==> config.mk <==
export PLATFORM = ihp-sg13g2
export DESIGN_NAME = jtdd_mcu_host
export DESIGN_NICKNAME = d
export VERILOG_FILES = /design/src/rtl/jtdd_mcu_host.sv
export SDC_FILE = /design/constraint.sdc
export NUM_CORES = 1
export LEC_CHECK = 0
export BUFFER_PORTS_ARGS = -buffer_cell sg13g2_buf_2
export CAP_MARGIN = 20
export CORE_MARGIN = 20
export CORE_UTILIZATION = 30
export DETAILED_ROUTE_END_ITERATION = 10
export SYNTH_ARGS = -nofsm -noshare
export SYNTH_HDL_FRONTEND = slang
export SYNTH_SLANG_ARGS = --single-unit
==> constraint.sdc <==
create_clock -name clk -period 1.84 [get_ports clk]
set_input_delay 0.368 -clock clk [delete_from_list [all_inputs] [get_ports clk]]
set_output_delay 0.368 -clock clk [all_outputs]
set_load 0.05 [all_outputs]
==> src/rtl/jtdd_mcu_host.sv <==
// jtdd_mcu_host: main-CPU side of the Double Dragon 6801 MCU link.
// Drives MCU halt/NMI, latches the MCU-to-main IRQ and arbitrates main-CPU
// access to the 512-byte shared RAM against MCU bus ownership (mcu_ban).
// Optional macro JTDD_MCU_HOST_TIMEOUT_EN: abort a WAIT after WAIT_MAX cen
// cycles, return 8'hFF and flag timeout in the status word.
module jtdd_mcu_host #(
    parameter int unsigned NMI_LEN  = 4,
    parameter int unsigned WAIT_MAX = 255
) (
    input  logic       clk,
    input  logic       rst_n,
    input  logic       cen,
    input  logic [8:0] cpu_AB,
    input  logic       cpu_wrn,
    input  logic [7:0] cpu_dout,
    output logic [7:0] cpu_din,
    output logic       cpu_waitn,
    input  logic       com_cs,
    input  logic       ctrl_cs,
    input  logic       nmi_cs,
    input  logic       irqack_cs,
    input  logic       stat_cs,
    output logic [8:0] host_AB,
    output logic [7:0] host_dout,
    output logic       host_we,
    input  logic [7:0] shared_dout,
    input  logic       mcu_ban,
    output logic       mcu_halt,
    output logic       mcu_nmi_set,
    input  logic       mcu_irqmain,
    output logic       main_irq
);

    localparam logic [2:0] ST_IDLE  = 3'd0;
    localparam logic [2:0] ST_WAIT  = 3'd1;
    localparam logic [2:0] ST_GRANT = 3'd2;
    localparam logic [2:0] ST_READ  = 3'd3;
    localparam logic [2:0] ST_DONE  = 3'd4;

    localparam logic [3:0] NMI_LOAD = 4'(NMI_LEN);

    if (NMI_LEN < 1 || NMI_LEN > 15 || WAIT_MAX < 1 || WAIT_MAX > 255) begin : g_bad_param
        $error("jtdd_mcu_host: NMI_LEN must be 1..15 and WAIT_MAX 1..255");
    end

    logic [2:0] state_q, state_d;
    logic [7:0] latch_q, latch_d;
    logic       halt_q, halt_d;
    logic [3:0] nmi_cnt_q, nmi_cnt_d;
    logic       irq_last_q, irq_last_d;
    logic       main_irq_q, main_irq_d;
    logic       halt_ack_q, halt_ack_d;
    logic       wait_expire;
    logic       timeout;

`ifdef JTDD_MCU_HOST_TIMEOUT_EN
    localparam logic [7:0] WAIT_LAST = 8'(WAIT_MAX - 1);

    logic [7:0] wait_cnt_q, wait_cnt_d;
    logic       timeout_q, timeout_d;

    // Expire on the WAIT_MAX-th WAIT cycle that still sees the bus banned
    assign wait_expire = (state_q == ST_WAIT) && mcu_ban && (wait_cnt_q == WAIT_LAST);
    assign timeout     = timeout_q;

    // WAIT cycle counter and sticky timeout flag (set beats status-read clear)
    always_comb begin
        wait_cnt_d = wait_cnt_q;
        timeout_d  = timeout_q;
        if (cen) begin
            wait_cnt_d = (state_q == ST_WAIT) ? wait_cnt_q + 8'd1 : 8'd0;
            if (stat_cs) timeout_d = 1'b0;
            if (wait_expire) timeout_d = 1'b1;
        end
    end

    // Timeout state registers
    always_ff @(posedge clk or negedge rst_n) begin
        if (!rst_n) begin
            wait_cnt_q <= 8'd0;
            timeout_q  <= 1'b0;
        end else begin
            wait_cnt_q <= wait_cnt_d;
            timeout_q  <= timeout_d;
        end
    end
`else
    assign wait_expire = 1'b0;
    assign timeout     = 1'b0;
`endif

    // Shared RAM arbitration and read-data latch
    always_comb begin
        state_d = state_q;
        latch_d = latch_q;
        if (cen) begin
            unique case (state_q)
                ST_IDLE:  if (com_cs) state_d = mcu_ban ? ST_WAIT : ST_GRANT;
                ST_WAIT: begin
                    if (!mcu_ban) begin
                        state_d = ST_GRANT;
                    end else if (wait_expire) begin
                        state_d = ST_DONE;
                        latch_d = 8'hFF;
                    end
                end
                ST_GRANT: begin
                    if (mcu_ban) state_d = ST_WAIT;
                    else         state_d = cpu_wrn ? ST_READ : ST_DONE;
                end
                ST_READ: begin
                    if (mcu_ban) begin
                        state_d = ST_WAIT;
                    end else begin
                        state_d = ST_DONE;
                        latch_d = shared_dout;
                    end
                end
                ST_DONE:  if (!com_cs) state_d = ST_IDLE;
                default:  state_d = ST_IDLE;
            endcase
        end
    end

    // Control, NMI pulse counter, IRQ edge latch and halt acknowledge
    always_comb begin
        halt_d     = halt_q;
        nmi_cnt_d  = nmi_cnt_q;
        irq_last_d = irq_last_q;
        main_irq_d = main_irq_q;
        halt_ack_d = halt_ack_q;
        if (cen) begin
            if (ctrl_cs && !cpu_wrn) halt_d = cpu_dout[0];
            // Retrigger reloads rather than stacks, so the pulse is extended
            if (nmi_cs && !cpu_wrn)      nmi_cnt_d = NMI_LOAD;
            else if (nmi_cnt_q != 4'd0)  nmi_cnt_d = nmi_cnt_q - 4'd1;
            irq_last_d = mcu_irqmain;
            if (mcu_irqmain && !irq_last_q)  main_irq_d = 1'b1;
            else if (irqack_cs && !cpu_wrn)  main_irq_d = 1'b0;
            halt_ack_d = halt_q && !mcu_ban;
        end
    end

    // State registers; the MCU comes out of reset halted
    always_ff @(posedge clk or negedge rst_n) begin
        if (!rst_n) begin
            state_q    <= ST_IDLE;
            latch_q    <= 8'd0;
            halt_q     <= 1'b1;
            nmi_cnt_q  <= 4'd0;
            irq_last_q <= 1'b0;
            main_irq_q <= 1'b0;
            halt_ack_q <= 1'b0;
        end else begin
            state_q    <= state_d;
            latch_q    <= latch_d;
            halt_q     <= halt_d;
            nmi_cnt_q  <= nmi_cnt_d;
            irq_last_q <= irq_last_d;
            main_irq_q <= main_irq_d;
            halt_ack_q <= halt_ack_d;
        end
    end

    assign host_AB     = (state_q == ST_GRANT) ? cpu_AB : 9'd0;
    assign host_dout   = cpu_dout;
    assign host_we     = (state_q == ST_GRANT) && !cpu_wrn && !mcu_ban;
    assign cpu_waitn   = !(com_cs && (state_q != ST_DONE));
    assign cpu_din     = com_cs  ? latch_q :
                         stat_cs ? {5'b0, timeout, halt_ack_q, main_irq_q} : 8'h00;
    assign mcu_halt    = halt_q;
    assign mcu_nmi_set = (nmi_cnt_q != 4'd0);
    assign main_irq    = main_irq_q;

endmodule

==> results of run 1 <==
power groups by stage:
stage	logic (mW)	clock network, mW	registers, mW
after floorplan	0.326	0	0.797
after global placement	0.431	0	0.809
after detailed placement	0.442	0	0.813
after CTS	0.444	0.192	0.808
after global routing	0.468	0.204	0.818
final	0.440	0.186	0.807
cell type report:
cell class | instances | area, um2
Sequential cell | 19 | 931
Multi-Input combinational cell | 71 | 769
Fill cell | 366 | 3240
Inverter | 9 | 49.0
Clock buffer | 5 | 72.6
Clock inverter | 1 | 5.44
Timing Repair Buffer | 58 | 513
critical path, delay by kind of cell, from the launching register on:
| kind | cells | cell delay, ps |
|---|---|---|
| and+or+nand+nor | 2 | 210 |
| DFF | 1 | 260 |
| buffers and inverters | 3 | 390 |
sequential cells by signal, summed over array words and instances, names as in the netlist:
register	flops
halt_ack_q	1
mcu_halt	1
latch_q	8
irq_last_q	1
state_q	3
main_irq	1
nmi_cnt_q	4
per-stage QoR:
stage	instances	hold WS, ps
2_1_floorplan	110	273
3_3_place_gp	157	290
3_5_place_dp	157	295
4_1_cts	163	308
5_1_grt	163	326
6_report	163	307
layer usage:
metal / routed length (um) / part of all wire (%) / GRT usage (%)
Metal2: 2440 / 56 / 10.9
Metal3: 1880 / 43 / 6.55
Metal4: 15 / 0.35 / 0.102
Metal5: 0 / 0 / 0
worst min-delay path by stage:
stage                  from           end  slack (ps)  cells after the start
6_report       nmi_cnt_q[3]  nmi_cnt_q[3]         310                      1
5_1_grt        nmi_cnt_q[3]  nmi_cnt_q[3]         330                      1
4_1_cts        nmi_cnt_q[3]  nmi_cnt_q[3]         310                      1
3_5_place_dp   nmi_cnt_q[3]  nmi_cnt_q[3]         300                      1
3_3_place_gp   nmi_cnt_q[3]  nmi_cnt_q[3]         290                      1
2_1_floorplan      mcu_halt      mcu_halt         270                      2
cell usage in the layout, fill, tap and decap left out, drive strengths merged:
| master | count |
|---|---|
| nor2 | 3 |
| nand4 | 4 |
| a21oi | 3 |
| buf | 63 |
| o21ai | 10 |
| nor3 | 4 |
| inv | 10 |
| nand2b | 2 |
| dfrbpq | 19 |
| mux2 | 9 |
| nor2b | 3 |
| a22oi | 4 |
| and2 | 16 |
| nor4 | 2 |
| or2 | 2 |
| or4 | 1 |
| a21o | 3 |
| nand3b | 2 |
| nand2 | 3 |
cell families (layout without fill, tap and decap cells):
logic type,after synthesis,in the layout,synth area share [%]
muxes,9,9,8.89
and+or+nand+nor,42,42,22.1
AOI/OAI and AO/OA,20,20,10.9
buffers and inverters,20,73,7.50
DFF,19,19,50.6
==> key figures, run 1 <==
Route
  • Final antenna-violating net count: 0
  • TritonRoute pass-1 iters: 4
  • Vias/cell: 5.50
  • Vias: 897
  • DR DRC count: 0
  • WL/cell: 26.6 um
  • Total wire length: 4330 um
  • Initial DRC Count: 37

Power
  • Switching Fraction: 29.1%
  • P_sw: 416 uW
  • Logic gate share of total power: 30.7%
  • Total Power: 1.43 mW
  • Register share of total power: 56.3%
  • Worst IR drop on VDD: 4.92 mV
  • P_int: 1.02 mW
  • Clk pwr share: 12.9%
  • Leakage: 212 nW
  • Power per cell area: 612 nW/um2

Floorplanning
  • Core Region: 5580 um2
  • Std-Cell Rows: 19
  • Die height: 118 um
  • Tapcells: 0
  • Initial Util: 32.9%
  • Ports: 66
  • Die area: 14000 um2
  • Die W: 118 um

Global route
  • Vias in the first global route: 977
  • First-pass GRT wire length: 6510 um
  • Grt ovf: 0
  • GRT Util Overall: 4.25%
  • Pin count of the biggest net entering global routing: 9
  • Antenna violations before repair: 0

CTS
  • Clock Latency Late Sink: 180 ps
  • CTS Root Buffer Type: buf_4
  • Clock transition at path regs: 40 ps
  • CTS tree: built
  • Sink Count: 19
  • H-tree depth: 2
  • Post-CTS Resized: 0
  • Postcts setup bufs: 0
  • # hold bufs at CTS: 0
  • Clk buf depth: 2
  • TritonCTS buffer count: 5

Worst setup path
  • Reg2reg setup slack: 920 ps
  • CP Max Fanout: 8
  • R2R Path End: latch_q[3]
  • Worst EP arrival: 1040 ps
  • Critical Path Sink Type: primary output
  • Startpoint Class: flop
  • Critical path's largest stage delay: 260 ps
  • R2R cell count: 4
  • CP startpoint: state_q[1]
  • CP max-delay cell: dfrbpq_1
  • Critical-path cell list: inv_1 > nor3_2 > buf_1 > and2_1 > buf_2
  • Worst Setup EP: host_AB[3]
  • CP Class: reg -> out
  • Worst flop-to-flop path startpoint: state_q[2]
  • CP Data Required Time: 1470 ps

Final layout
  • Fraction of layout cells with a size suffix above 1: 36.2%
  • Nets: 200
  • Area growth syn-to-layout: 27.3%
  • Fin area: 2340 um2
  • Number of diodes: 0
  • Final Util: 41.9%

STA
  • Final period util: 76.4%
  • Fin. max-slew vios: 0
  • Clock skew: 3.17 ps
  • Tmin final: 1410 ps
  • Final setup margin: 434 ps
  • Post-route setup TNS: 0 ps
  • Max-fanout violation count: 0
  • RSZ-0062 raised after global routing: false
  • Final setup viols: 0
  • Final hold violations: 0
  • Worst-Margin Slew: 226 ps
  • Max Fclk: 0.711 GHz
  • Max_slew headroom: 91.0%

Logic synthesis
  • Synth Net Count: 146
  • Top-count cell post-synth: dfrbpq_1
  • Top_reg_cell synth: dfrbpq_1
  • Post-Syn Area per Cell: 16.7 um2
  • Synth warnings: 1
  • Sequential area share after synthesis: 50.6%
  • Cells after Synth: 110
  • Cell Area, Synth: 1840 um2
  • Largest area contributor in the netlist: dfrbpq_1
  • Synth top area share: 50.6%
  • #FFs+latches synth: 19
  • Synth cell types: 24
  • Area contributors post-synth: dfrbpq_1 (51%), mux2_1 (8.9%), and2_1 (7.9%)
  • List of most frequent post-synthesis cells: dfrbpq_1 (19), and2_1 (16), o21ai_1 (10)

Placement
  • GP Congestion: 0.589
  • Post-DP Area: 2260 um2
  • Post-detail-place hpwl: 3720 um
  • Port Buffers: 51
  • Pre-CTS setup slack: 582 ps

Outcome
  • Outcome: complete, no violations

Run
  • Max-cap violation count: 0

Min path
  • Worst min path class: reg -> reg
Note: power is estimated with default switching activity, not from simulation.
==> run 2: changes to the inputs <==
- clock period: 1.84 -> 1.35 ns (I/O delays scaled with it)
==> run 2 against run 1 <==
  * Count of clock-buffer cells in the layout is the same
  * Sequential cell count is the same
  * Final cell count is the same
  * Core utilization grew 0.065 points
  * Total power grew 36%
  * Non-clock buffer count is the same
  * Sequential power grew 35%
  * Clock skew grew 1.1 ps
  * Critical path type unchanged
  * Critical endpoint is now host_AB[4]
==> key figures, run 2 (synthesis gave the netlist of run 1 again) <==
Outcome
  • Outcome: complete, no violations

Global route
  • First-pass GRT wire length: 6240 um (-4.2%)
  • Vias in the first global route: 918 (-6.0%)
  • Grt ovf: 0 (unchanged)
  • Antenna violations before repair: 0 (unchanged)
  • Metal2 usage: 10.9% (-0.068 points)
  • Metal4 usage: 0.102% (unchanged)
  • Pin count of the biggest net entering global routing: 9 (unchanged)
  • Routing usage on Metal3: 6.14% (-0.41 points)
  • GRT Util Overall: 4.12% (-0.13 points)
  • GRT busiest layer: Metal2

Placement
  • Port Buffers: 51 (unchanged)
  • Post-detail-place hpwl: 3670 um (-1.5%)
  • GP Congestion: 0.576 (-2.2%)
  • Placed Cells: 157 (unchanged)
  • Post-DP Area: 2260 um2 (unchanged)

STA
  • Final setup viols: 0 (unchanged)
  • Final hold violations: 0 (unchanged)
  • Max_slew headroom: 91.8% (+0.83 points)
  • Max Fclk: 0.808 GHz
  • Max-fanout violation count: 0 (unchanged)
  • Fin Hold WS: 239 ps (-68.6 ps)
  • Final period util: 91.7%
  • RSZ-0062 raised after global routing: false
  • Fin. max-slew vios: 0 (unchanged)
  • Tmin final: 1240 ps
  • Worst-Margin Slew: 205 ps (-20.8 ps)
  • Clock skew: 4.24 ps (+1.07 ps)
  • Post-route setup TNS: 0 ps (unchanged)

Worst setup path
  • Top cell by count, worst path: buf_2
  • CP max-delay cell: dfrbpq_2
  • CP startpoint: state_q[1]
  • Critical Path Sink Type: primary output
  • Top Family by Delay on Critical Path: buffers and inverters
  • Buf/Inv on CP: 3 (unchanged)
  • Worst EP arrival: 970 ps (-70 ps)
  • Startpoint Class: flop
  • CP Max Fanout: 8 (unchanged)
  • Worst flop-to-flop path startpoint: state_q[2]
  • Critical-path cell list: inv_1 > nor3_2 > buf_2 > and2_1 > buf_2
  • CP Data Required Time: 1080 ps (-390 ps)
  • Critical path's largest stage delay: 230 ps (-30 ps)
  • CP Class: reg -> out

Final layout
  • Number of diodes: 0 (unchanged)
  • Commonest cells after routing, fill and taps aside: buf_2 (52), dfrbpq_1 (18), and2_1 (16)
  • Area growth syn-to-layout: 27.5%
  • Fin area: 2340 um2 (+0.15%)
  • Biggest regs: latch_q: 8 flops, nmi_cnt_q: 4 flops, state_q: 3 flops
  • Non-Filler Instances: 163 (unchanged)
  • Fillers: 361 (-1.4%)
  • Most common cell after layout, fill and taps aside: buf_2
  • Fraction of layout cells with a size suffix above 1: 37.4% (+1.2 points)
  • Biggest register: latch_q
  • Max FFs per register: 8 (unchanged)
  • Nets: 200 (unchanged)

Route
  • Vias: 916 (+2.1%)
  • Final antenna-violating net count: 0 (unchanged)
  • WL/cell: 26.4 um (-0.58%)
  • DR DRC count: 0 (unchanged)
  • Vias/cell: 5.62 (+2.1%)
  • Total wire length: 4310 um (-0.58%)
  • Initial DRC Count: 39 (+5.4%)
  • TritonRoute pass-1 iters: 4 (unchanged)

Floorplanning
  • Std-Cell Rows: 19 (unchanged)
  • Die W: 118 um (unchanged)
  • Tapcells: 0 (unchanged)
  • Ports: 66 (unchanged)
  • Core Region: 5580 um2 (unchanged)
  • Die area: 14000 um2 (unchanged)
  • Die height: 118 um (unchanged)
  • Initial Util: 32.9% (unchanged)

CTS
  • Clock transition at path regs: 40 ps (about the same)
  • Clk buf depth: 2 (unchanged)
  • TritonCTS buffer count: 5 (unchanged)
  • Postcts setup bufs: 0 (unchanged)
  • Sink Count: 19 (unchanged)
  • Clock Latency Late Sink: 180 ps (about the same)
  • CTS Root Buffer Type: buf_4
  • CTS tree: built
  • H-tree depth: 2 (unchanged)

Power
  • Worst IR drop on VDD: 12.7 mV (+160%)
  • Leakage: 212 nW (+0.26%)
  • Power per cell area: 831 nW/um2 (+36%)

Min path
  • Hold Startpoint: cpu_dout[0]
  • Worst min path class: in -> reg

Run
  • Max-cap violation count: 0 (unchanged)
## run 2: cell types whose count changed in the layout (fill, tap and decap cells not counted)
cell      delta
buf_1        -1
buf_2        +1
dfrbpq_1     -1
dfrbpq_2     +1
## run 2: cell type report
class	instances	area (um2)	area share, %
Clock buffer	5	72.6	3.10
Clock inverter	1	5.44	0.232
Inverter	9	49.0	2.09
Multi-Input combinational cell	71	769	32.8
Sequential cell	19	933	39.8
Timing Repair Buffer	58	515	22.0
## run 2: through the flow
stage               total power [mW]  utilization [%]  setup slack, ps
detailed placement              1.71             40.5              231
global route                    2.03             42.0             51.8
CTS                             1.96             41.9             21.2
floorplan                       1.53                -             28.7
global placement                1.68             40.5              293
finish                          1.95             42.0              112
## run 2: path summary, 6_finish.rpt
| check | end | cells after the start | slack, ps |
|---|---|---|---|
| max in group asynchronous | state_q[2] | 2 | 750 |
| worst max register to register | latch_q[5] | 4 | 430 |
| worst min-delay path | mcu_halt | 2 | 240 |
| worst max-delay path | host_AB[4] | 5 | 110 |
| min in group asynchronous | latch_q[1] | 1 | 330 |
| worst min register to register | nmi_cnt_q[3] | 1 | 300 |
## run 2: power by group
group          internal [mW]  total [mW]  switching, mW
registers               1.01        1.09         0.0813
logic                  0.237       0.599          0.362
clock network          0.138       0.256          0.117
## run 2: what timing repair did
item                       4_1_cts  5_1_grt
setup endpoints to repair        0        8
hold buffers                     0        0
gates resized for setup          0        2
hold endpoints to repair         0        0
## run 2: routing by layer
layer / wire length, um / part of all wire [%] / up-vias
Metal3: 1830 / 42 / 12
Metal5: 0 / 0 / -
Metal1: - / - / 494
Metal2: 2440 / 57 / 410
Metal4: 42 / 0.98 / 0
==> run 3: changes to the inputs <==
- SETUP_SLACK_MARGIN: not set -> 0.4
==> run 3 against run 2 <==
  * Worst hold slack got worse by 1.3 ps
  * Setup slack improved by 150 ps
  * Via count rose by 4.9%
  * Routed wire length rose by 6.9%
  * Final cell count rose by 7.4%
  * Sequential power barely moved
  * Sequential share of layout area fell by 5.7 points
  * Final area rose by 17%
  * Clock power rose by 7%
==> key figures, run 3 (synthesis gave the netlist of run 1 again) <==
CTS
  • TritonCTS buffer count: 5 (unchanged)
  • Clk buf depth: 2 (unchanged)
  • H-tree depth: 2 (unchanged)
  • CTS tree: built
  • CTS Root Buffer Type: buf_4
  • Clock Latency Late Sink: 180 ps (about the same)
  • Sink Count: 19 (unchanged)
  • Clock transition at path regs: 40 ps (about the same)

Global route
  • Antenna violations before repair: 0 (unchanged)
  • GRT Util Overall: 4.50% (+0.38 points)
  • Pin count of the biggest net entering global routing: 9 (unchanged)
  • Grt ovf: 0 (unchanged)
  • First-pass GRT wire length: 6850 um (+9.8%)
  • Vias in the first global route: 1012 (+10%)

Final layout
  • Most common cell after layout, fill and taps aside: buf_2
  • Fraction of layout cells with a size suffix above 1: 45.7% (+8.3 points)
  • Biggest regs: latch_q: 8 flops, nmi_cnt_q: 4 flops, state_q: 3 flops
  • Fillers: 321 (-11%)
  • FF/Latch Area: 936 um2 (+0.39%)
  • Number of diodes: 0 (unchanged)
  • Biggest register: latch_q
  • Final Util: 49.1% (+7.1 points)
  • Max FFs per register: 8 (unchanged)
  • Area growth syn-to-layout: 49.3%
  • Fin area: 2740 um2 (+17%)
  • Multi-input logic area: 806 um2 (+4.7%)
  • Commonest cells after routing, fill and taps aside: buf_2 (33), dfrbpq_1 (16), buf_8 (16)
  • Nets: 210 (+5.0%)

STA
  • Final period util: 80.8% (-11 points)
  • Post-route setup TNS: 0 ps (unchanged)
  • Clock skew: 6.04 ps (+1.79 ps)
  • Fin. max-slew vios: 0 (unchanged)
  • Max-fanout violation count: 0 (unchanged)
  • Max Fclk: 0.917 GHz (+13%)
  • Final setup viols: 0 (unchanged)
  • Tmin final: 1090 ps (-147 ps)
  • Final hold violations: 0 (unchanged)
  • RSZ-0062 raised after global routing: true
  • Final setup margin: 259 ps (+147 ps)
  • Worst-Margin Slew: 238 ps (+32.9 ps)
  • Max_slew headroom: 90.5% (-1.3 points)

Placement
  • Port Buffers: 51 (unchanged)
  • Post-DP Area: 2290 um2 (+1.3%)
  • GP Congestion: 0.586 (+1.8%)
  • Post-detail-place hpwl: 3660 um (-0.26%)
  • Pre-CTS setup slack: 241 ps (+10.0 ps)

Worst setup path
  • Critical path's largest stage delay: 190 ps (-40 ps)
  • CP Class: reg -> out
  • Startpoint Class: flop
  • Critical Path Sink Type: primary output
  • Worst EP arrival: 820 ps (-150 ps)
  • Critical-path cell list: inv_2 > nor3_2 > buf_2 > and2_2 > buf_8
  • CP max-delay cell: dfrbpq_2
  • CP Max Fanout: 8 (unchanged)
  • CP Data Required Time: 1080 ps (about the same)

Floorplanning
  • Ports: 66 (unchanged)
  • Std-Cell Rows: 19 (unchanged)
  • Die area: 14000 um2 (unchanged)
  • Tapcells: 0 (unchanged)
  • Core Region: 5580 um2 (unchanged)
  • Die W: 118 um (unchanged)
  • Initial Util: 32.9% (unchanged)
  • Die height: 118 um (unchanged)

Route
  • Total wire length: 4610 um (+6.9%)
  • Vias/cell: 5.49 (-2.3%)
  • Initial DRC Count: 46 (+18%)
  • WL/cell: 26.3 um (-0.39%)
  • Final antenna-violating net count: 0 (unchanged)
  • DR DRC count: 0 (unchanged)
  • Vias: 961 (+4.9%)
  • TritonRoute pass-1 iters: 3 (-1)

Power
  • Worst IR drop on VDD: 3.45 mV (-73%)
  • Power per cell area: 784 nW/um2 (-5.7%)
  • Leakage: 204 nW (-4.0%)

Min path
  • Worst min path class: in -> reg

Run
  • Max-cap violation count: 0 (unchanged)

Outcome
  • Outcome: complete, no violations
## run 3: changes by cell type in the layout (fill, tap and decap cells not counted), sizes merged
cell  before  now
buf       63   75
## run 3: layer usage
metal   part of all wire [%]  track usage [%]  routed length, um
Metal5                     0                0                  0
Metal4                  0.69                0                 32
Metal3                    41             6.42               1890
Metal2                    58             12.4               2680
## run 3: path summary, 6_finish.rpt
path | startpoint | to | slack, ps | cells past startpoint
setup reg to reg | state_q[1] | latch_q[3] | 460 | 4
min in group asynchronous | rst_n | latch_q[7] | 290 | 1
hold / removal | cpu_dout[0] | mcu_halt | 240 | 2
setup / recovery | state_q[1] | host_AB[4] | 260 | 5
max in group asynchronous | rst_n | latch_q[2] | 750 | 2
hold reg to reg | mcu_halt | mcu_halt | 310 | 2
## run 3: critical path, delay by kind of cell, from the launching register on
family,cells,cell delay (ps)
buffers and inverters,3,260
and+or+nand+nor,2,190
DFF,1,190
## run 3: repair_timing
item | 4_1_cts | 5_1_grt
cloned | 0 | 0
resized for setup | 42 | 5
endpoints found under the hold margin | 0 | 0
endpoints found under the setup margin | 28 | 28
hold buffers | 0 | 0
setup buffers | 9 | 1
pin swaps | 10 | 5
## run 3: layout make-up
| class | instances | area share, % |
|---|---|---|
| repair buffers | 68 | 31.3 |
| inverters | 9 | 1.85 |
| multi-input cells | 71 | 29.4 |
| clock buffers | 7 | 3.17 |
| flip-flops and latches | 19 | 34.1 |
| clock inverters | 1 | 0.198 |
## run 3: through the flow
stage                     hold slack, ps  power (mW)  instances
after detailed placement             298        1.71        157
final                                237        2.15        175
after CTS                            234        2.15        174
after global routing                 236        2.24        175
after floorplan                      273        1.54        110
after global placement               290        1.69        157
## run 3: where the power goes
part           switching (mW)  total, mW  internal (mW)
clock network           0.120      0.275          0.155
logic                   0.405      0.788          0.383
registers              0.0733       1.09           1.01
total                   0.599       2.15           1.55
